===== config.mk =====
export PLATFORM = ihp-sg13g2
export DESIGN_NAME = hazard_unit
export DESIGN_NICKNAME = d
export VERILOG_FILES = /design/src/rtl/hazard_unit.sv
export SDC_FILE = /design/constraint.sdc
export NUM_CORES = 1
export LEC_CHECK = 0
export ABC_CLOCK_PERIOD_IN_PS = 2800
export CORE_MARGIN = 22
export CORE_UTILIZATION = 50
export DETAILED_ROUTE_END_ITERATION = 10
export DONT_BUFFER_PORTS = 1
export GPL_TIMING_DRIVEN = 0
export MAX_ROUTING_LAYER = Metal4
export PLACE_DENSITY = 0.68
export RECOVER_POWER = 100
export SYNTH_ARGS = -nofsm -noshare
export SYNTH_HDL_FRONTEND = slang
export SYNTH_SLANG_ARGS = --single-unit

===== constraint.sdc =====
create_clock -name clk -period 2.8 [get_ports clk]
set_clock_uncertainty 0.15 [all_clocks]
set_input_delay 0.7 -clock clk [delete_from_list [all_inputs] [get_ports clk]]
set_output_delay 0.7 -clock clk [all_outputs]
set_load 0.03 [all_outputs]

===== src/rtl/hazard_unit.sv =====
// Hazard and forwarding controller for the 5-stage MIPS pipeline.
// Tracks EX/MEM/WB destinations to drive stalls and operand forwarding.
package hazard_pkg;

  typedef struct packed {
    logic       valid;
    logic [4:0] dest;
    logic       reg_write;
    logic       mem_read;
  } slot_t;

  typedef struct packed {
    slot_t      s;
    logic [4:0] rs;
    logic [4:0] rt;
  } ex_slot_t;

  typedef enum logic [1:0] {
    FWD_RF  = 2'b00,
    FWD_WB  = 2'b01,
    FWD_MEM = 2'b10
  } fwd_t;

endpackage

module hazard_unit
  import hazard_pkg::*;
#(
  parameter int STALL_CNT_W = 16
) (
  input  logic                   clk,
  input  logic                   rst_n,
  input  logic                   validID,
  input  logic [4:0]             rsID,
  input  logic [4:0]             rtID,
  input  logic                   usesRsID,
  input  logic                   usesRtID,
  input  logic                   branchID,
  input  logic [4:0]             destID,
  input  logic                   regWriteID,
  input  logic                   memReadID,
  output logic                   Stall,
  output logic                   ForwardAD,
  output logic                   ForwardBD,
  output logic [1:0]             ForwardAE,
  output logic [1:0]             ForwardBE,
  output logic [STALL_CNT_W-1:0] stallCount
);

  ex_slot_t ex;
  slot_t    mem;
  slot_t    wb;

  logic load_use;
  logic br_alu;
  logic br_load;
  fwd_t fwd_a;
  fwd_t fwd_b;

  function automatic logic writes(
    input slot_t      s,
    input logic [4:0] r
  );
    return s.valid && s.reg_write &&
           (s.dest == r) && (r != 5'd0);
  endfunction

  // A load in MEM has no data yet, so only WB may supply it.
  function automatic fwd_t fwd_sel(
    input slot_t      m,
    input slot_t      w,
    input logic [4:0] r
  );
    fwd_t sel;
    sel = FWD_RF;
    if (writes(m, r) && !m.mem_read)
      sel = FWD_MEM;
    else if (writes(w, r))
      sel = FWD_WB;
    return sel;
  endfunction

  always_comb begin
    load_use = 1'b0;
    br_alu   = 1'b0;
    br_load  = 1'b0;
    if (ex.s.mem_read) begin
      load_use = (usesRsID && writes(ex.s, rsID)) ||
                 (usesRtID && writes(ex.s, rtID));
    end
    if (branchID) begin
      br_alu  = writes(ex.s, rsID) ||
                writes(ex.s, rtID);
      br_load = mem.mem_read &&
                (writes(mem, rsID) ||
                 writes(mem, rtID));
    end
  end

  assign Stall = validID &&
                 (load_use || br_alu || br_load);

  assign ForwardAD = branchID &&
                     writes(mem, rsID) &&
                     !mem.mem_read;
  assign ForwardBD = branchID &&
                     writes(mem, rtID) &&
                     !mem.mem_read;

  always_comb begin
    fwd_a = fwd_sel(mem, wb, ex.rs);
    fwd_b = fwd_sel(mem, wb, ex.rt);
  end

  assign ForwardAE = fwd_a;
  assign ForwardBE = fwd_b;

  always_ff @(posedge clk or negedge rst_n) begin
    if (!rst_n) begin
      ex  <= '0;
      mem <= '0;
      wb  <= '0;
    end else begin
      wb  <= mem;
      mem <= ex.s;
      if (validID && !Stall) begin
        ex.s.valid     <= 1'b1;
        ex.s.dest      <= destID;
        ex.s.reg_write <= regWriteID;
        ex.s.mem_read  <= memReadID;
        ex.rs          <= rsID;
        ex.rt          <= rtID;
      end else begin
        ex <= '0;
      end
    end
  end

  always_ff @(posedge clk or negedge rst_n) begin
    if (!rst_n)
      stallCount <= '0;
    else if (Stall && (stallCount != '1))
      stallCount <= stallCount + STALL_CNT_W'(1);
  end

endmodule


==> results.cfg, run 1 <==
[critical_path]
cp_max_fo = 8
start_kind = primary input
required_ns = 1.95
path_class = primary input to primary output
ff2ff_path_depth = 10
r2r_setup_slack_ns = 0.81
cp.arrival_ns = 1.81
worstSetupEndpointType = primary output

[pwr]
power_frac_seq_pct = 74.9
total_power_mw = 1.32
p_int_mw = 1.13
p_leak_nw = 261
p_switching_mw = 0.198
power.share.clock_pct = 21.2
max-vdd-ir-drop_mv = 2.23
cellPowerDensity_nw_per_um2 = 295
switching_share_pct = 14.9
p_comb_share_pct = 3.9

[clocking]
ctsResizeCount = 0
cts_setup_buffers = 0
cts_max_level = 3
cts_root_buf = buf_4
clk_pin_slew_ns = 0.05
numClockSinks = 49
cts_buffers = 9
holdBufCountCts = 0
cts_tree = done
insertion_delay_ns = 0.23
clockBufferDepth = 2

[route]
wl_metal4_um = 125
avgRoutedWirePerCell_um = 29.8
ant_nets = 0
metal3_length_mm = 2.83
vias = 1508
drt-pass1-iter-count = 4
wl_metal2_mm = 4.07
drc_errors = 0
drt-initial-drc-count = 87
finalWirelength_mm = 7.03
viasPerCell = 6.39

[final_layout]
nFillCells = 476
fin_util_pct = 53.5
seq_area_um2 = 2400
mostFrequentLayoutCells = dfrbpq_1, xnor2_1, and2_1
final_common_cell = dfrbpq_1
insertedDiodeCount = 0
syn_to_final_growth_pct = 4.30
multi_input_area_um2 = 1750
fin_nets = 254
finalNonFillerCells = 236
drive_gt1_share_pct = 6.78

[min_path]
holdPathStages = 0
hp-class = register to register

[logic_synthesis]
syn_avg_cell_area_um2 = 19.8
synth_area_um2 = 4310
yosysWarningCount = 1
synthCells = 217
syn_nets = 240
ys_ff_latch = 49
ys_types = 28
ys_seq_area_share_pct = 55.7

[sta]
finalMaxSlewViolations = 0
setup_viol = 0
setup_tns_ns = 0
drv_fanout = 0
tightest_slew_ns = 0.615
rsz0062_at_grt = false
hold_viol_final = 0
max-slew-margin-rel_pct = 75.5
fin_crit_ns = 2.66
fin_crit_sh_pct = 95.0
fmax_ghz = 0.376

[floorplanning]
rows = 24
core_um2 = 8400
tapcell.inserted = 0
io-pin-count = 46
die_w_um = 137
start_util_pct = 51.3
fp.dieH_um = 137
dieArea_um2 = 18700

[global_routing]
grt_overflow = 0
grtUsageTotal_pct = 7.44
antenna_found_initial = 0
grt_pass1_wl_mm = 10.9
grt_start_max_net_pins = 50
grt_pass1_vias = 1528

[placement]
port_buffers = 0
dp_cells = 220
finalWeightedCongestion = 0.631
hpwl_mm = 5.40

[job]
cap_violations = 0

[run_status]
status = finished clean
## metal layers
layer   share of wire (%)  global-route usage, %
Metal4                1.8                      0
Metal5                  0                      -
Metal2                 58                   15.0
Metal3                 40                   7.34
## worst paths after layout
path,startpoint,to
worst max register to register,mem[6]$_DFF_PN0_,ex[9]$_DFF_PN0_
worst min-delay path,ex[17]$_DFF_PN0_,mem[7]$_DFF_PN0_
max in group asynchronous,rst_n,wb[2]$_DFF_PN0_
worst max-delay path,rtID[4],Stall
min in group asynchronous,rst_n,ex[12]$_DFF_PN0_
worst min register to register,ex[17]$_DFF_PN0_,mem[7]$_DFF_PN0_
## power groups by stage
stage | registers, mW | clock network [mW] | logic [mW]
2_1_floorplan | 0.998 | 0 | 0.0454
3_3_place_gp | 1.00 | 0 | 0.0501
3_5_place_dp | 1.00 | 0 | 0.0526
4_1_cts | 0.991 | 0.287 | 0.0529
5_1_grt | 0.992 | 0.313 | 0.0581
6_report | 0.991 | 0.281 | 0.0520
## state kept, by name, summed over array words and instances (netlist names)
signal      cells
stallCount     16
mem             8
wb              7
ex             18
## critical path, cell delays in order
cell,delay (ns)
xor2_1,0.09
nor4_2,0.14
nand4_1,0.22
a21oi_1,0.13
or3_1,0.12
buf_8,0.09
buf_16,0.07
buf_1,0.24
## area by class of cell
cell class	count	area share [%]
multi-input cells	152	38.9
clock buffers	9	2.91
inverters	13	1.62
flip-flops and latches	49	53.4
repair buffers	3	0.485
plain buffers	3	1.86
clock inverters	7	0.848
## logic make-up (layout without fill, tap and decap cells)
logic type	after synthesis	count (layout)	share of synthesized area, %
AOI/OAI and AO/OA	13	13	3.50
xor gates and xnor gates	49	49	16.5
buffers and inverters	16	35	3.62
DFF	49	49	55.7
muxes	1	1	0.421
and+or+nand+nor	89	89	20.2
## Yosys cell counts
master	instances	area (um2)
a221oi_1	4	58.1
xnor2_1	35	508
mux2_1	1	18.1
and2_1	22	200
and3_1	1	12.7
inv_1	12	65.3
a21o_1	1	12.7
buf_4	1	14.5
a21oi_2	1	14.5
nand2b_1	2	18.1
dfrbpq_1	49	2400
nor2b_1	2	18.1
and4_1	1	14.5
nor3_1	4	36.3
nor4_1	5	54.4
or3_1	1	12.7
xor2_1	14	203
nand2_1	12	87.1
nand3_1	12	109
nor2_1	7	50.8
inv_2	1	7.26
a21oi_1	6	54.4
or2_1	2	18.1
buf_16	1	45.4
buf_8	1	23.6
a22oi_1	1	10.8
nor4_2	4	87.1
nand4_1	14	152
## stage by stage
step / setup slack [ns] / hold slack, ns / area [um2]
final: 0.140 / 0.0602 / 4490
after global routing: 0.0205 / 0.0715 / 4490
after CTS: 0.109 / 0.0608 / 4500
after detailed placement: 0.113 / 0.0512 / 4330
after global placement: 0.338 / 0.0464 / 4310
after floorplan: 0.459 / 0.0431 / 4310
No activity file was read; power rests on OpenSTA's default activity.
==> run 2, diff against run 1 <==
ABC_CLOCK_PERIOD_IN_PS = 2700   (was 2800)
clock period = 2.7 ns   (was 2.8 ns; I/O delays follow)
==> results.cfg, run 2 (synthesis results as in run 1) <==
[sta]
setup_tns_ns = 0
max-slew-margin-rel_pct = 75.5
drv_fanout = 0
whs_ns = 0.0595
fin_crit_ns = 2.56
setup_ws_ns = 0.143
hold_viol_final = 0
setup_viol = 0
fin_crit_sh_pct = 94.7
fmax_ghz = 0.391
tightest_slew_ns = 0.615
rsz0062_at_grt = false
finalMaxSlewViolations = 0

[final_layout]
drive_gt1_share_pct = 6.78
largest_reg_flops = 18
regMostFlops = ex
fin_nets = 254
syn_to_final_growth_pct = 4.09
insertedDiodeCount = 0
reg_top3 = ex: 18 flops, stallCount: 16 flops, mem: 8 flops
mostFrequentLayoutCells = dfrbpq_1, xnor2_1, and2_1
fin_area_um2 = 4480
final_common_cell = dfrbpq_1

[min_path]
hp-class = register to register
holdPathStages = 0
hold_path.startpoint = ex[17]$_DFF_PN0_
hold-path-endpoint = mem[7]$_DFF_PN0_

[route]
drt-pass1-iter-count = 4
vias = 1495
drc_errors = 0
finalWirelength_mm = 7.02
viasPerCell = 6.33
avgRoutedWirePerCell_um = 29.7
ant_nets = 0
drt-initial-drc-count = 93

[clocking]
clk_pin_slew_ns = 0.05
cts_root_buf = buf_4
numClockSinks = 49
cts_max_level = 3
cts_setup_buffers = 0
cts_tree = done
holdBufCountCts = 0
cts_buffers = 9
ctsResizeCount = 0
insertion_delay_ns = 0.23
clockBufferDepth = 2

[global_routing]
grtUsagemetal3_pct = 7.34
grtUsageTotal_pct = 7.44
grt_use_metal4_pct = 0
grt-busiest-layer = Metal2
grt_start_max_net_pins = 50
grt_pass1_vias = 1528
grt_pass1_wl_mm = 10.9
grt_overflow = 0
antenna_found_initial = 0
use_metal2_pct = 15.0

[critical_path]
r2r-start = mem[6]$_DFF_PN0_
ff2ff_path_depth = 10
r2r_setup_slack_ns = 0.69
critPathSlowestCell = nand4_1
start_kind = primary input
path_class = primary input to primary output
worstSetupEndpointType = primary output
cp_max_fo = 8
required_ns = 1.88
slowest_delay_ns = 0.23
cp.arrival_ns = 1.73
path_cells = xor2_1, nor4_1, nand4_1, a21oi_1, or3_1, buf_8, buf_16, buf_2
reg2reg_to = ex[9]$_DFF_PN0_

[floorplanning]
die_w_um = 137
fp.dieH_um = 137
tapcell.inserted = 0
start_util_pct = 51.3
rows = 24
core_um2 = 8400
io-pin-count = 46
dieArea_um2 = 18700

[job]
cap_violations = 0

[pwr]
cellPowerDensity_nw_per_um2 = 306
p_leak_nw = 262
max-vdd-ir-drop_mv = 1.56

[run_status]
status = finished clean

[placement]
finalWeightedCongestion = 0.631
placed_cell_area_um2 = 4330
port_buffers = 0
hpwl_mm = 5.40
place_ws_ns = 0.0631
run 2: cell types whose count changed in the layout (fill, tap and decap cells not counted):
cell / before / now
buf_2: 0 / 1
nor4_1: 5 / 6
buf_1: 3 / 2
nor4_2: 4 / 3
run 2: worst max path at each step:
stage	startpoint	endpoint	slack [ns]	cells past startpoint
CTS	rtID[4]	Stall	0.06	8
finish	rtID[4]	Stall	0.14	8
global placement	rtID[4]	Stall	0.29	7
detailed placement	rtID[4]	Stall	0.06	8
floorplan	rsID[1]	Stall	0.41	7
global route	rtID[4]	Stall	0.04	8
run 2: layer usage:
| layer | wire (um) | vias up |
|---|---|---|
| Metal5 | 0 | - |
| Metal3 | 2810 | 15 |
| Metal2 | 4100 | 671 |
| Metal1 | - | 809 |
| Metal4 | 111 | 0 |
run 2: layout make-up:
cell class,instances,area (um2)
buffer,3,83.5
clock buffer,9,131
clock inverter,7,38.1
fill,477,3920
inverter,13,72.6
multi-input combinational,152,1730
sequential,49,2400
timing repair buffer,3,23.6
run 2: stage by stage:
step | instances | util, % | power, mW
after detailed placement | 220 | 51.5 | 1.10
after global routing | 236 | 53.3 | 1.41
after CTS | 236 | 53.5 | 1.38
final | 236 | 53.3 | 1.37
after floorplan | 217 | - | 1.08
after global placement | 217 | 51.3 | 1.09
run 2: power by group:
part | internal (mW) | total [mW] | switching [mW]
Sequential | 1.01 | 1.03 | 0.0221
Combinational | 0.0312 | 0.0534 | 0.0222
Clock | 0.131 | 0.291 | 0.160
run 2: worst max-delay path, delay by kind of cell:
family / cells / cell delay (ns)
buf+inv: 3 / 0.32
simple gates: 3 / 0.51
compound gates: 1 / 0.13
xor+xnor: 1 / 0.08
